## src/rtl/bus_interface_unit.sv

```systemverilog
// bus_interface_unit
//   Runs 8086-style T1..T4 bus cycles (with TW wait states) for one
//   request at a time. Odd-address word accesses become two byte cycles:
//   the odd address on the high lane, then address+1 on the low lane.
//   Every bus and response output is a register.
// Ports
//   clk, rst                  clock, synchronous active-high reset
//   req_valid/req_ready       request handshake; accepted only in IDLE
//   req_addr/write/word/wdata request fields, latched on acceptance
//   rsp_valid/rdata/err       one-cycle completion pulse with read data / timeout
//   mem_addr/ale/rd_n/wr_n    external address, latch enable, strobes
//   mem_bhe_n                 high byte enable (active low)
//   mem_wdata/mem_wdata_oe    steered write data and its drive enable
//   mem_rdata/mem_ready       read data and ready, sampled in T3/TW
module bus_interface_unit #(
    parameter int WAIT_LIMIT = 15,
    parameter int ADDR_W     = 20
) (
    input  logic              clk,
    input  logic              rst,
    input  logic              req_valid,
    output logic              req_ready,
    input  logic [ADDR_W-1:0] req_addr,
    input  logic              req_write,
    input  logic              req_word,
    input  logic [15:0]       req_wdata,
    output logic              rsp_valid,
    output logic [15:0]       rsp_rdata,
    output logic              rsp_err,
    output logic [ADDR_W-1:0] mem_addr,
    output logic              mem_ale,
    output logic              mem_rd_n,
    output logic              mem_wr_n,
    output logic              mem_bhe_n,
    output logic [15:0]       mem_wdata,
    output logic              mem_wdata_oe,
    input  logic [15:0]       mem_rdata,
    input  logic              mem_ready
);
    typedef enum logic [2:0] {S_IDLE, S_T1, S_T2, S_T3, S_T4} state_t;

    localparam int CW = (WAIT_LIMIT < 2) ? 1 : $clog2(WAIT_LIMIT + 1);

    state_t            state_q, state_d;
    logic [ADDR_W-1:0] addr_q, addr_d;
    logic              write_q, write_d, word_q, word_d;
    logic              second_q, second_d, err_q, err_d;
    logic [15:0]       wdata_q, wdata_d, data_q, data_d;
    logic [CW-1:0]     wcnt_q, wcnt_d;

    logic [ADDR_W-1:0] mem_addr_q, mem_addr_d;
    logic              ale_q, ale_d, rd_n_q, rd_n_d, wr_n_q, wr_n_d, bhe_n_q, bhe_n_d;
    logic [15:0]       mwd_q, mwd_d;
    logic              oe_q, oe_d;
    logic              rsp_valid_q, rsp_valid_d, rsp_err_q, rsp_err_d;
    logic [15:0]       rsp_rdata_q, rsp_rdata_d;

    logic              split, last_piece;
    logic [15:0]       steer, cap;

    assign split = word_q & addr_q[0];

    // Lane steering for the piece currently on the bus. Second piece of a
    // split word is always the even address on the low lane.
    always_comb begin
        steer = {8'h00, wdata_q[7:0]};
        cap   = {8'h00, mem_rdata[7:0]};
        if (word_q && !addr_q[0]) begin
            steer = wdata_q;
            cap   = mem_rdata;
        end else if (second_q) begin
            steer = {8'h00, wdata_q[15:8]};
            cap   = {mem_rdata[7:0], data_q[7:0]};
        end else if (addr_q[0]) begin
            steer = {wdata_q[7:0], 8'h00};
            cap   = {data_q[15:8], mem_rdata[15:8]};
        end
    end

    always_comb begin
        state_d     = state_q;
        addr_d      = addr_q;
        write_d     = write_q;
        word_d      = word_q;
        second_d    = second_q;
        err_d       = err_q;
        wdata_d     = wdata_q;
        data_d      = data_q;
        wcnt_d      = wcnt_q;
        mem_addr_d  = mem_addr_q;
        ale_d       = ale_q;
        rd_n_d      = rd_n_q;
        wr_n_d      = wr_n_q;
        bhe_n_d     = bhe_n_q;
        mwd_d       = mwd_q;
        oe_d        = oe_q;
        rsp_valid_d = 1'b0;
        rsp_err_d   = 1'b0;
        rsp_rdata_d = 16'h0000;
        last_piece  = 1'b1;
        unique case (state_q)
            S_IDLE: begin
                if (req_valid) begin
                    addr_d     = req_addr;
                    write_d    = req_write;
                    word_d     = req_word;
                    wdata_d    = req_wdata;
                    second_d   = 1'b0;
                    err_d      = 1'b0;
                    data_d     = 16'h0000;
                    wcnt_d     = '0;
                    mem_addr_d = req_addr;
                    ale_d      = 1'b1;
                    // High lane used by any word and by odd bytes.
                    bhe_n_d    = ~(req_word | req_addr[0]);
                    state_d    = S_T1;
                end
            end
            S_T1: begin
                ale_d   = 1'b0;
                rd_n_d  = write_q;
                wr_n_d  = ~write_q;
                oe_d    = write_q;
                mwd_d   = write_q ? steer : 16'h0000;
                state_d = S_T2;
            end
            S_T2: state_d = S_T3;
            S_T3: begin
                if (mem_ready) begin
                    data_d     = cap;
                    last_piece = ~(split & ~second_q);
                    state_d    = S_T4;
                end else if ((WAIT_LIMIT != 0) && (wcnt_q == CW'(WAIT_LIMIT - 1))) begin
                    err_d   = 1'b1;
                    state_d = S_T4;
                end else begin
                    wcnt_d = wcnt_q + CW'(1);
                end
                // Response registers load on the T3->T4 edge so the pulse
                // lines up with the T4 cycle.
                if (state_d == S_T4) begin
                    rd_n_d      = 1'b1;
                    wr_n_d      = 1'b1;
                    oe_d        = 1'b0;
                    mwd_d       = 16'h0000;
                    rsp_valid_d = last_piece;
                    rsp_err_d   = last_piece & err_d;
                    rsp_rdata_d = (last_piece && !write_q && !err_d) ? data_d : 16'h0000;
                end
            end
            S_T4: begin
                if (split && !second_q && !err_q) begin
                    second_d   = 1'b1;
                    wcnt_d     = '0;
                    mem_addr_d = addr_q + ADDR_W'(1);
                    ale_d      = 1'b1;
                    bhe_n_d    = 1'b1;
                    state_d    = S_T1;
                end else begin
                    state_d = S_IDLE;
                end
            end
            default: state_d = S_IDLE;
        endcase
    end

    always_ff @(posedge clk) begin
        if (rst) begin
            state_q     <= S_IDLE;
            addr_q      <= '0;
            write_q     <= 1'b0;
            word_q      <= 1'b0;
            second_q    <= 1'b0;
            err_q       <= 1'b0;
            wdata_q     <= 16'h0000;
            data_q      <= 16'h0000;
            wcnt_q      <= '0;
            mem_addr_q  <= '0;
            ale_q       <= 1'b0;
            rd_n_q      <= 1'b1;
            wr_n_q      <= 1'b1;
            bhe_n_q     <= 1'b1;
            mwd_q       <= 16'h0000;
            oe_q        <= 1'b0;
            rsp_valid_q <= 1'b0;
            rsp_err_q   <= 1'b0;
            rsp_rdata_q <= 16'h0000;
        end else begin
            state_q     <= state_d;
            addr_q      <= addr_d;
            write_q     <= write_d;
            word_q      <= word_d;
            second_q    <= second_d;
            err_q       <= err_d;
            wdata_q     <= wdata_d;
            data_q      <= data_d;
            wcnt_q      <= wcnt_d;
            mem_addr_q  <= mem_addr_d;
            ale_q       <= ale_d;
            rd_n_q      <= rd_n_d;
            wr_n_q      <= wr_n_d;
            bhe_n_q     <= bhe_n_d;
            mwd_q       <= mwd_d;
            oe_q        <= oe_d;
            rsp_valid_q <= rsp_valid_d;
            rsp_err_q   <= rsp_err_d;
            rsp_rdata_q <= rsp_rdata_d;
        end
    end

    assign req_ready    = (state_q == S_IDLE) & ~rst;
    assign rsp_valid    = rsp_valid_q;
    assign rsp_rdata    = rsp_rdata_q;
    assign rsp_err      = rsp_err_q;
    assign mem_addr     = mem_addr_q;
    assign mem_ale      = ale_q;
    assign mem_rd_n     = rd_n_q;
    assign mem_wr_n     = wr_n_q;
    assign mem_bhe_n    = bhe_n_q;
    assign mem_wdata    = mwd_q;
    assign mem_wdata_oe = oe_q;
endmodule

```

## config.mk

```make
export PLATFORM = ihp-sg13g2
export DESIGN_NAME = bus_interface_unit
export DESIGN_NICKNAME = d
export VERILOG_FILES = /design/src/rtl/bus_interface_unit.sv
export SDC_FILE = /design/constraint.sdc
export NUM_CORES = 1
export LEC_CHECK = 0
export BUFFER_PORTS_ARGS = -buffer_cell sg13g2_buf_4
export CAP_MARGIN = 5
export CORE_ASPECT_RATIO = 1.75
export CORE_MARGIN = 25
export CORE_UTILIZATION = 50
export CTS_CLUSTER_SIZE = 4
export DETAILED_ROUTE_END_ITERATION = 6
export GPL_ROUTABILITY_DRIVEN = 0
export PLACE_DENSITY_LB_ADDON = 0.3
export SYNTH_ARGS = -nofsm -noshare
export SYNTH_HDL_FRONTEND = slang
export SYNTH_SLANG_ARGS = --single-unit
```

## constraint.sdc

```tcl
create_clock -name clk -period 1.95 [get_ports clk]
set_clock_uncertainty 0.2 [all_clocks]
set_input_delay 0.39 -clock clk [delete_from_list [all_inputs] [get_ports clk]]
set_output_delay 0.39 -clock clk [all_outputs]
set_load 0.005 [all_outputs]
```

# ---- After elaboration in Yosys (flattened, before gate mapping)
# Cells that the tools add are included.
dict set report word_totals {
  register_bits 122
  in_bits 58
  output_inout_bits 60
  elab_cells 113
}
dict set report op_classes {
  n_bitwise 13
  n_mux 44
  n_reduce_logical 24
  n_addsub 2
  n_eq_ne 11
}
# cell n
set ops {}
lappend ops {{2-to-1 mux 16 bit} 10}
lappend ops {{one-hot mux 16 bit (2 select lines)} 2}
lappend ops {{2-to-1 mux 20 bit} 2}
lappend ops {{one-hot mux 20 bit (2 select lines)} 1}
lappend ops {{adder 20 x 1 -> 20 bit, second input constant} 1}
lappend ops {{2-to-1 mux 4 bit} 4}
lappend ops {{one-hot mux 3 bit (5 select lines)} 1}
lappend ops {{2-to-1 mux 1 bit} 12}
lappend ops {{2-to-1 mux 3 bit} 4}
lappend ops {{one-hot mux 1 bit (2 select lines)} 6}
lappend ops {{one-hot mux 4 bit (3 select lines)} 1}
lappend ops {{inequality test 2 bit, second input constant} 5}
lappend ops {{NOT 1 bit} 8}
lappend ops {{== test 3 x 2 -> 1 bit, second input constant} 2}
lappend ops {{== test 3 bit, second input constant} 2}
lappend ops {{AND reduction 2 bit} 3}
lappend ops {{AND reduction 3 bit} 2}
lappend ops {{nonzero test 2 bit} 3}
lappend ops {{nonzero test 3 bit} 2}
lappend ops {{logical AND 1 bit} 5}
lappend ops {{logical NOT 1 bit} 5}
lappend ops {{AND reduction 5 bit} 1}
lappend ops {{adder 4 x 1 -> 4 bit, second input constant} 1}
lappend ops {{AND 1 bit} 4}
lappend ops {{other kinds (7)} 7}

# ---- Longest topological paths before layout
# Gate-level depths: netlist of the first run.
dict set report logic_depth {
  word_depth 9
  depth_mapped 8
  depth_no_buf 5
}

# ---- Least setup slack after synthesis of the first run
# OpenSTA, ideal clock, no wires.
dict set report synth_path {
  path_kind {input -> register}
  from {input port mem_ready}
  to {register rsp_rdata_q[6], in the netlist rsp_rdata[6]}
  required_time_ns 1.627
  n_path_buf 3
  setup_ns 0.123
  arrival_ns 1.127
  path_slack_ns 0.500
  stages 7
  cell_sequence {buf_1 a21oi_1 nor4_2 nand3b_1 buf_2 buf_4 a21oi_1}
}
dict set report synth_between {
  elab_chain_len 6
  elab_cells_between_ends 14
  cone_classes {eq/ne (1); mux (7); bitwise (2); reduce/logical (4)}
}
# element line
set synth_rtl {}
lappend synth_rtl {{start: declaration} 38} ;# input logic mem_ready
lappend synth_rtl {{branches (longest 6 deep; another with OR reduction 4 bit)} n/a}
lappend synth_rtl {{end signal: assignment} 207} ;# rsp_rdata_q <= rsp_rdata_d;
lappend synth_rtl {{end: declaration} 56} ;# logic [15:0] rsp_rdata_q, rsp_rdata_d;
# Several ways; the timed one is not identified. The select of a mux whose other input is x is not followed.
# A chain may end at the register's enable or synchronous reset.

# ---- Final worst setup path of the first run
dict set report layout_path {
  from {register state_q[0]}
  to {register addr_q[2]}
}
dict set report layout_between {
  elab_chain_len 2
}
# element line
set layout_rtl {}
lappend layout_rtl {{start: declaration} 44} ;# state_t state_q, state_d;
lappend layout_rtl {{start signal: assignment} 189} ;# state_q <= state_d;
lappend layout_rtl {{logical NOT 3 bit} 101} ;# unique case (state_q)
lappend layout_rtl {{AND reduction 2 bit (no line)} n/a}
lappend layout_rtl {{end signal: assignment} 190} ;# addr_q <= addr_d;
lappend layout_rtl {{end: declaration} 45} ;# logic [ADDR_W-1:0] addr_q, addr_d;
# No other way between the ends.

==> reports/qor.txt, run 1 <==
Status = finished with violations
Violated checks = fanout limit
Largest net degree at the start of global routing = 17
Io pins = 118
CTS tree = done
Crit path from = state_q[0]
Metal2 WL = 14160 µm
Critical path fanouts, max = 8
Synthesized area per cell = 16.08 µm²
Pre-antenna DRT Iters = 5
DPL Wire Length = 20090 µm
Vias per inst = 5.864
Final number of setup-violating endpoints = 0
Initial DRC count = 473
First-pass GRT wire length = 40260 µm
Unrepaired setup endpoints after global routing = no
PwrDens = 481.1 mW/mm²
Max-slew violation count = 0
Die width = 163.0 µm
Post_cts resized = 0
Worst-path clk slew = 20 ps
Startpoint types = flop
Hold Startpoint = req_wdata[14]
N_diodes = 0
Yosys warnings = 1
Clock latency at the later pin of the worst-skew pair = 370 ps
Layout cell share with drive strength beyond 1 = 0.1696
Synth cell types = 33
CTS H-tree lvls = 5
Starting Density = 0.5162
Syn Inst Count = 695
Vias = 5981
Crit path DAT = 1890 ps
VDD IR max = 8.355 mV
Data required time of the critical path = 1990 ps
Largest stage delay, worst path = 380 ps
Cts bufs inserted = 49
HP Class = input port to flop
Share of the synthesized area in the top cell type = 0.5348
GRT overflow = 0
Worst slew pin tran = 413.7 ps
Slowest cell on the critical path = dlygate4sd3_1
Drt wl/cell = 25.37 µm
CTS root buf = buf_8
Routed wl Metal3 = 10580 µm
Max Freq = 0.5397 GHz
Family with the most delay on the worst path = buffers and inverters
Top cells by area, synth = dfrbpq_1 (53%), nand2_1 (8.6%), a21oi_1 (8.3%)
Crit end category = flop
Post-DRT Antenna Nets = 0
Vias in the first global route = 5858
Tap Cells = 0
Clk sinks = 122
Relative slew slack = 0.8350
Pins over their fanout limit = 1
Fin area = 0.01567 mm²
WS Path Type = flop to flop
Mapped cell area = 0.01118 mm²
Ratio of final minimum period to clock period = 0.9503
MaxCap Viol Count = 0
Total global-route track usage = 0.08724
Area of placed instances = 0.01372 mm²
Min cycle time layout = 1853 ps
Synth Register Bits = 122
Core area = 0.02165 mm²
IO Port Bufs = 117
Initial antenna violation count = 0
Drc violations = 0
Area leader, netlist = dfrbpq_1
Site Rows = 51
Syn-to-layout area delta = 40.16%
Chip Height = 247.8 µm
Crit path cell chain = nor3_1 -> nand2_1 -> buf_1 -> buf_1 -> nand2_1 -> a21oi_1 -> dlygate4sd3_1
DIE AREA = 0.04039 mm²
Post-route setup TNS = 0 ps
Total Wirelength = 25870 µm
Hold Fails Final Rpt = 0
Reg-to-reg startpoint = state_q[0]
Sequential share of the synthesized area = 0.5348
Clk buf depth = 3
Number of buffers and inverters on the critical path = 3
Leak = 498.2 nW
WL Metal4 = 1128 µm
Nets = 1074
## timing repair
item,in CTS,in global routing
hold buffers,22,3
setup buffers,0,0
hold endpoints to repair,24,3
endpoints found under the setup margin,0,0
## routing by layer
layer / vias to the layer above / GRT usage / part of all wire
Metal1: 2999 / - / -
Metal2: 2762 / 0.2375 / 0.55
Metal3: 218 / 0.1233 / 0.41
Metal4: 2 / 0.0001108 / 0.044
Metal5: - / 0 / 0.00027
## cells by family (layout without fill, tap and decap cells)
kind of cell,after synthesis,in the layout,synth area share
XOR/XNOR,16,16,0.02078
AND/OR/NAND/NOR,275,275,0.2044
multiplexers,11,11,0.01786
other,1,122,0.0006494
AO/OA/AOI/OAI,184,184,0.1624
flip-flops,122,122,0.5348
buffers and inverters,86,290,0.05910
## where the power goes
group / internal, mW / total [mW] / switching [mW]
Sequential: 3.53 / 3.59 / 0.0599
Clock: 2.44 / 3.39 / 0.958
Combinational: 0.248 / 0.554 / 0.305
## synthesized netlist by cell type
cell	instances
buf_4	5
buf_1	33
inv_1	28
and3_1	3
or4_1	1
xor2_1	10
and2_1	7
a22oi_1	38
nand4_1	4
nor3_1	11
a21oi_1	102
nand2_1	132
tiehi	1
mux2_1	11
xnor2_1	6
nand2b_1	13
a221oi_1	10
nand3_1	29
nand3b_1	5
buf_8	1
nor4_2	2
a21o_1	5
dfrbpq_1	122
nor2b_1	5
buf_2	19
or3_1	2
nor2_1	36
o21ai_1	28
and4_1	2
a21oi_2	1
nor2_2	2
or2_1	18
nor4_1	3
## worst register-to-register path, delay by kind of cell (launching register included)
kind / cells / stage delay (ps)
AND/OR/NAND/NOR: 3 / 500
AO/OA/AOI/OAI: 1 / 60
buffers and inverters: 3 / 740
flip-flops: 1 / 220
## final timing paths
path / end / slack (ps) / depth (start not counted)
worst max-delay path: addr_q[2] / 100 / 7
worst min-delay path: wdata_q[14] / 20 / 3
worst max register to register: addr_q[2] / 100 / 7
worst min register to register: mem_addr[4] / 100 / 2
## cells in the final DEF, fill, tap and decap left out, types with 4 or more instances in the layout
master,netlist,final
o21ai_1,28,28
nor3_1,11,11
inv_1,28,34
nand2_1,132,132
and2_1,7,7
a22oi_1,38,38
xnor2_1,6,6
buf_1,33,63
dlygate4sd3_1,0,25
tiehi,1,122
xor2_1,10,10
or2_1,18,18
a221oi_1,10,10
nand3b_1,5,5
buf_4,5,117
nand4_1,4,4
mux2_1,11,11
nand2b_1,13,13
nor2b_1,5,5
a21o_1,5,5
buf_16,0,16
a21oi_1,102,102
buf_8,1,33
nor2_1,36,36
dfrbpq_1,122,122
nand3_1,29,29
## flip-flops by register name, summed over array words and instances, names as in the netlist, 3 cells and up
register	cells
addr_q	20
mem_wdata	16
wdata_q	16
wcnt_q	4
mem_addr	20
data_q	16
state_q	3
rsp_rdata	16
## final cells by class
| class | instances | area [µm²] |
|---|---|---|
| clock buffers | 49 | 1504 |
| clock inverters | 6 | 32.66 |
| fillers | 943 | 5988 |
| inverters | 28 | 152.4 |
| multi-input cells | 486 | 4532 |
| flip-flops and latches | 122 | 5977 |
| tie cells | 122 | 885.4 |
| repair buffers | 207 | 2582 |
## per-stage QoR
stage / util / power [mW] / hold slack (ps) / worst slack (ps) / cells
2_1_floorplan: - / 3.895 / 74.10 / 500.1 / 816
3_3_place_gp: 0.6337 / 4.102 / 87.00 / 328.2 / 940
3_5_place_dp: 0.6337 / 4.120 / 88.12 / 269.3 / 940
4_1_cts: 0.7212 / 7.546 / 1.194 / 108.1 / 1017
5_1_grt: 0.7235 / 7.754 / 2.866 / 3.268 / 1020
6_report: 0.7235 / 7.536 / 15.10 / 96.98 / 1020
No activity file was read; power rests on OpenSTA's default activity.
==> run 2: changes to the inputs <==
Settings changed: ABC_CLOCK_PERIOD_IN_PS set to 1950, CTS_BUF_LIST set to sg13g2_buf_8 sg13g2_buf_16, HOLD_SLACK_MARGIN set to 0.03.
==> run 2 against run 1 <==
- the run still ends with fanout limit unresolved
- final cell count is 1.5% higher
- maximum frequency is 0.71% higher
- routed wire length is 1.3% higher
- clock power hardly changed
==> reports/qor.txt, run 2 (synthesized netlist as in run 1, its figures left out) <==
Drt wl/cell = 25.31 µm (-0.20%)
Starting Density = 0.5162 (unchanged)
Vias in the first global route = 5889 (+0.53%)
Fin area = 0.01591 mm² (+1.6%)
Vias = 6043 (+1.0%)
Worst slew pin tran = 406.2 ps (-7.527 ps)
Tot Pwr = 7.551 mW (+0.20%)
Post_cts resized = 0 (unchanged)
Status = finished with violations
Hold Startpoint = mem_addr[4]
First-pass GRT wire length = 40830 µm (+1.4%)
Io pins = 118 (unchanged)
Clock latency at the later pin of the worst-skew pair = 370 ps (about the same)
FF-to-FF setup slack = 110 ps (about the same)
Final number of setup-violating endpoints = 0 (unchanged)
WL Metal4 = 1216 µm (+7.8%)
CTS H-tree lvls = 5 (unchanged)
Most common cell after layout, fill and taps aside = nand2_1
Worst hold stages = 2 (-1)
Most frequent cells in the layout = nand2_1 (132), dfrbpq_1 (122), tiehi (122)
Reg-to-reg startpoint = state_q[2]
Ratio of final minimum period to clock period = 0.9436 (-0.006702)
Min Hold Slack = 98.33 ps (+83.23 ps)
Cells after DPL = 940 (unchanged)
Family with the most delay on the worst path = buffers and inverters
IO Port Bufs = 117 (unchanged)
DIE AREA = 0.04039 mm² (unchanged)
Post-route setup TNS = 0 ps (unchanged)
Die width = 163.0 µm (unchanged)
Leak = 490.3 nW (-1.6%)
Cts bufs inserted = 49 (unchanged)
R2r endpoint = addr_q[2]
Max Freq = 0.5435 GHz (+0.71%)
Largest stage delay, worst path = 380 ps (about the same)
Total Wirelength = 26200 µm (+1.3%)
Critical path fanouts, max = 8 (unchanged)
Finished Layout Cells = 1035 (+1.5%)
VDD IR max = 8.330 mV (-0.30%)
Routed wl Metal3 = 10530 µm (-0.44%)
Vias per inst = 5.839 (-0.43%)
Crit path cell chain = nor3_1 -> nand2_1 -> buf_1 -> buf_1 -> nand2_1 -> a21oi_1 -> dlygate4sd3_1
Startpoint types = flop
Worst-path clk slew = 20 ps (about the same)
Tap Cells = 0 (unchanged)
PwrDens = 474.6 mW/mm² (-1.3%)
WS Path Type = flop to flop
Reg2Reg Depth = 7 (unchanged)
Area of the multi-input gates = 0.004532 mm² (unchanged)
Total global-route track usage = 0.08851 (+0.001276)
Register area = 0.005977 mm² (unchanged)
Post-Place Setup Slack = 269.3 ps (unchanged)
Data required time of the critical path = 1990 ps (about the same)
Min cycle time layout = 1840 ps (-13.07 ps)
Core area = 0.02165 mm² (unchanged)
Largest net degree at the start of global routing = 17 (unchanged)
Layout cell share with drive strength beyond 1 = 0.1671 (-0.002458)
Unrepaired setup endpoints after global routing = no
Hold Fails Final Rpt = 0 (unchanged)
Slowest cell on the critical path = dlygate4sd3_1
Initial antenna violation count = 0 (unchanged)
MaxCap Viol Count = 0 (unchanged)
Site Rows = 51 (unchanged)
Max-slew violation count = 0 (unchanged)
Syn-to-layout area delta = 42.35%
Metal2 WL = 14450 µm (+2.0%)
Relative slew slack = 0.8380 (+0.003002)
Clk buf depth = 3 (unchanged)
Post-DRT Antenna Nets = 0 (unchanged)
GRT overflow = 0 (unchanged)
Pins over their fanout limit = 1 (unchanged)
HP Class = flop to flop
Violated checks = fanout limit
Min-Delay Endpoint = mem_addr[4]
CTS root buf = buf_8
Layout fillers = 919 (-2.5%)
Drc violations = 0 (unchanged)
Clk sinks = 122 (unchanged)
Uppermost layer routed = Metal5
Initial DRC count = 424 (-10%)
DPL Wire Length = 20090 µm (unchanged)
Chip Height = 247.8 µm (unchanged)
Crit path DAT = 1880 ps (about the same)
Number of buffers and inverters on the critical path = 3 (unchanged)
Nets = 1089 (+1.4%)
Area of placed instances = 0.01372 mm² (unchanged)
Pre-antenna DRT Iters = 4 (-1)
Final Util = 0.7348 (+0.01131)
CTS tree = done
N_diodes = 0 (unchanged)
Crit end category = flop
Final worst slack = 110.1 ps (+13.07 ps)
==> run 2: per-layer routing <==
| layer | track usage | vias up |
|---|---|---|
| Metal5 | 0 | - |
| Metal4 | 0.0001108 | 2 |
| Metal3 | 0.1228 | 225 |
| Metal2 | 0.2439 | 2788 |
| Metal1 | - | 3028 |
==> run 2: how the worst max path moves through the flow <==
stage | startpoint | end | slack [ps] | cells after the start
after floorplan | mem_ready | rsp_rdata[6] | 500 | 7
after global placement | mem_ready | rsp_rdata[0] | 330 | 7
after detailed placement | state_q[1] | rsp_rdata[4] | 270 | 6
after CTS | state_q[2] | addr_q[2] | 110 | 7
after global routing | state_q[2] | addr_q[2] | 3 | 7
final | state_q[2] | addr_q[2] | 110 | 7
==> run 2: cell type report <==
cell class	count	share of cell area
Clock inverter	6	0.002053
Multi-Input combinational cell	486	0.2849
Tie cell	122	0.05565
Timing Repair Buffer	222	0.1777
Clock buffer	49	0.09454
Inverter	28	0.009579
Sequential cell	122	0.3756
==> run 2: worst reg2reg max path, delay by kind of cell (launching register included) <==
kind	cells	stage delay, ps
AO/OA/AOI/OAI	1	60
buffers and inverters	3	740
AND/OR/NAND/NOR	3	490
flip-flops	1	230
==> run 2: report_power, final <==
part	total, mW	switching, mW	internal (mW)
clock	3.39	0.953	2.44
sequential	3.59	0.0600	3.53
combinational	0.573	0.309	0.264
total	7.55	1.32	6.23
==> run 2: what timing repair did <==
action	CTS	global route
endpoints found under the hold margin	42	0
setup buffers	0	0
hold buffers	40	0
==> run 3: changes to the inputs <==
Settings changed: CELL_PAD_IN_SITES_DETAIL_PLACEMENT set to 0, CELL_PAD_IN_SITES_GLOBAL_PLACEMENT set to 1, CORE_UTILIZATION 50 to 45, RECOVER_POWER set to 50.
==> run 3 against run 2 <==
- the run still ends with fanout limit unresolved
- sequential power is essentially flat
- clock power is essentially flat
- hold slack lost 4.0 ps
- core utilization shrank 7.7 points
- worst setup slack gained 2.1 ps
==> reports/qor.txt, run 3 (synthesized netlist as in run 1, its figures left out) <==
Status = finished with violations
Violated checks = fanout limit
WS Path Type = input port to flop
Min Hold Slack = 94.37 ps (-3.955 ps)
Leak = 622.7 nW (+27%)
Site Rows = 54 (+5.9%)
Register area = 0.005977 mm² (unchanged)
GRT overflow = 0 (unchanged)
Final number of setup-violating endpoints = 0 (unchanged)
Clk sinks = 122 (unchanged)
Pre-antenna DRT Iters = 5 (+1)
Total global-route track usage = 0.08099 (-0.007519)
Tot Pwr = 7.542 mW (-0.13%)
Area of the multi-input gates = 0.004518 mm² (-0.32%)
IO Port Bufs = 117 (unchanged)
Tap Cells = 0 (unchanged)
Starting Density = 0.4618 (-0.05433)
Drc violations = 0 (unchanged)
CTS H-tree lvls = 5 (unchanged)
Drt wl/cell = 24.85 µm (-1.8%)
Layout cell share with drive strength beyond 1 = 0.1078 (-0.05935)
Vias = 5920 (-2.0%)
Io pins = 118 (unchanged)
PwrDens = 473.9 mW/mm² (-0.16%)
Worst-path clk slew = 20 ps (about the same)
Largest stage delay, worst path = 370 ps (about the same)
Crit path DAT = 1880 ps (about the same)
Family with the most delay on the worst path = buffers and inverters
Largest net degree at the start of global routing = 17 (unchanged)
CTS tree = done
Worst slew pin tran = 434.3 ps (+28.12 ps)
Initial DRC count = 358 (-16%)
Crit end category = flop
Number of buffers and inverters on the critical path = 5 (+2)
Clock latency at the later pin of the worst-skew pair = 360 ps (about the same)
CTS root buf = buf_8
First-pass GRT wire length = 40240 µm (-1.4%)
Crit path cell chain = dlygate4sd3_1 -> buf_4 -> and2_1 -> buf_1 -> buf_1 -> nand2_1 -> a21oi_1 -> dlygate4sd3_1
Ratio of final minimum period to clock period = 0.9425 (-0.001077)
Initial antenna violation count = 0 (unchanged)
Layout fillers = 1205 (+31%)
Pins over their fanout limit = 1 (unchanged)
Core area = 0.02420 mm² (+12%)
Max Freq = 0.5441 GHz (+0.11%)
Cts bufs inserted = 49 (unchanged)
Max-slew violation count = 0 (unchanged)
Relative slew slack = 0.8268 (-0.01122)
Min cycle time layout = 1838 ps (-2.101 ps)
Syn-to-layout area delta = 42.40% (about the same)
DIE AREA = 0.04372 mm² (+8.2%)
HP Class = flop to flop
Data required time of the critical path = 2000 ps (about the same)
Post-DRT Antenna Nets = 0 (unchanged)
Chip Height = 258.5 µm (+4.3%)
Post-route setup TNS = 0 ps (unchanged)
Startpoint types = input port
Most frequent cells in the layout = nand2_1 (132), dfrbpq_1 (122), tiehi (122)
Hold Fails Final Rpt = 0 (unchanged)
DPL Wire Length = 20270 µm (+0.91%)
Vias in the first global route = 5904 (+0.25%)
Critical path fanouts, max = 8 (unchanged)
Nets = 1093 (+0.37%)
Most common cell after layout, fill and taps aside = nand2_1
Clk buf depth = 3 (unchanged)
Slowest cell on the critical path = dlygate4sd3_1
Vias per inst = 5.698 (-2.4%)
VDD IR max = 22.87 mV (+170%)
Total Wirelength = 25820 µm (-1.4%)
Die width = 169.1 µm (+3.7%)
MaxCap Viol Count = 0 (unchanged)
Unrepaired setup endpoints after global routing = no
N_diodes = 0 (unchanged)
run 3: power by group:
part / total (mW) / switching (mW) / internal (mW)
logic: 0.566 / 0.307 / 0.259
clock network: 3.39 / 0.955 / 2.43
registers: 3.59 / 0.0559 / 3.53
total: 7.54 / 1.32 / 6.22
run 3: path summary, 6_finish.rpt:
path,start,endpoint,slack (ps),cells past startpoint
worst min register to register,mem_addr[1],mem_addr[1],90,2
worst min-delay path,mem_addr[1],mem_addr[1],90,2
worst max-delay path,req_valid,wdata_q[8],110,8
worst max register to register,word_q,mem_addr[13],180,6
run 3: final cells by class:
cell class / count / area share
Clock buffer: 49 / 0.09451
Clock inverter: 6 / 0.002052
Inverter: 28 / 0.009576
Multi-Input combinational cell: 486 / 0.2839
Sequential cell: 122 / 0.3755
Tie cell: 122 / 0.05563
Timing Repair Buffer: 226 / 0.1789
run 3: through the flow:
step / worst slack [ps] / cells / area, µm² / utilization
6_report: 112.2 / 1039 / 15920 / 0.6577
5_1_grt: 67.03 / 1039 / 15920 / 0.6577
4_1_cts: 97.86 / 1039 / 15960 / 0.6594
3_5_place_dp: 265.9 / 943 / 13750 / 0.5682
3_3_place_gp: 328.4 / 943 / 13750 / 0.5682
2_1_floorplan: 500.1 / 816 / 12050 / -
run 3: what timing repair did:
item,CTS,global route
setup endpoints to repair,0,1
endpoints found under the hold margin,44,0
setup buffers,0,0
resized for setup,0,1
hold buffers,41,0
run 3: worst reg2reg max path, stage by stage (launching register included):
cell	delay, ps
dfrbpq_1	250
nand3b_1	240
nor4_1	270
buf_1	200
buf_1	200
o21ai_1	100
a221oi_1	170
run 3: layer usage:
layer,track usage,up-vias,wire (µm)
Metal1,-,3041,-
Metal2,0.2164,2671,14000
Metal3,0.1183,204,10700
Metal4,0.0006209,4,1109
Metal5,0,-,13
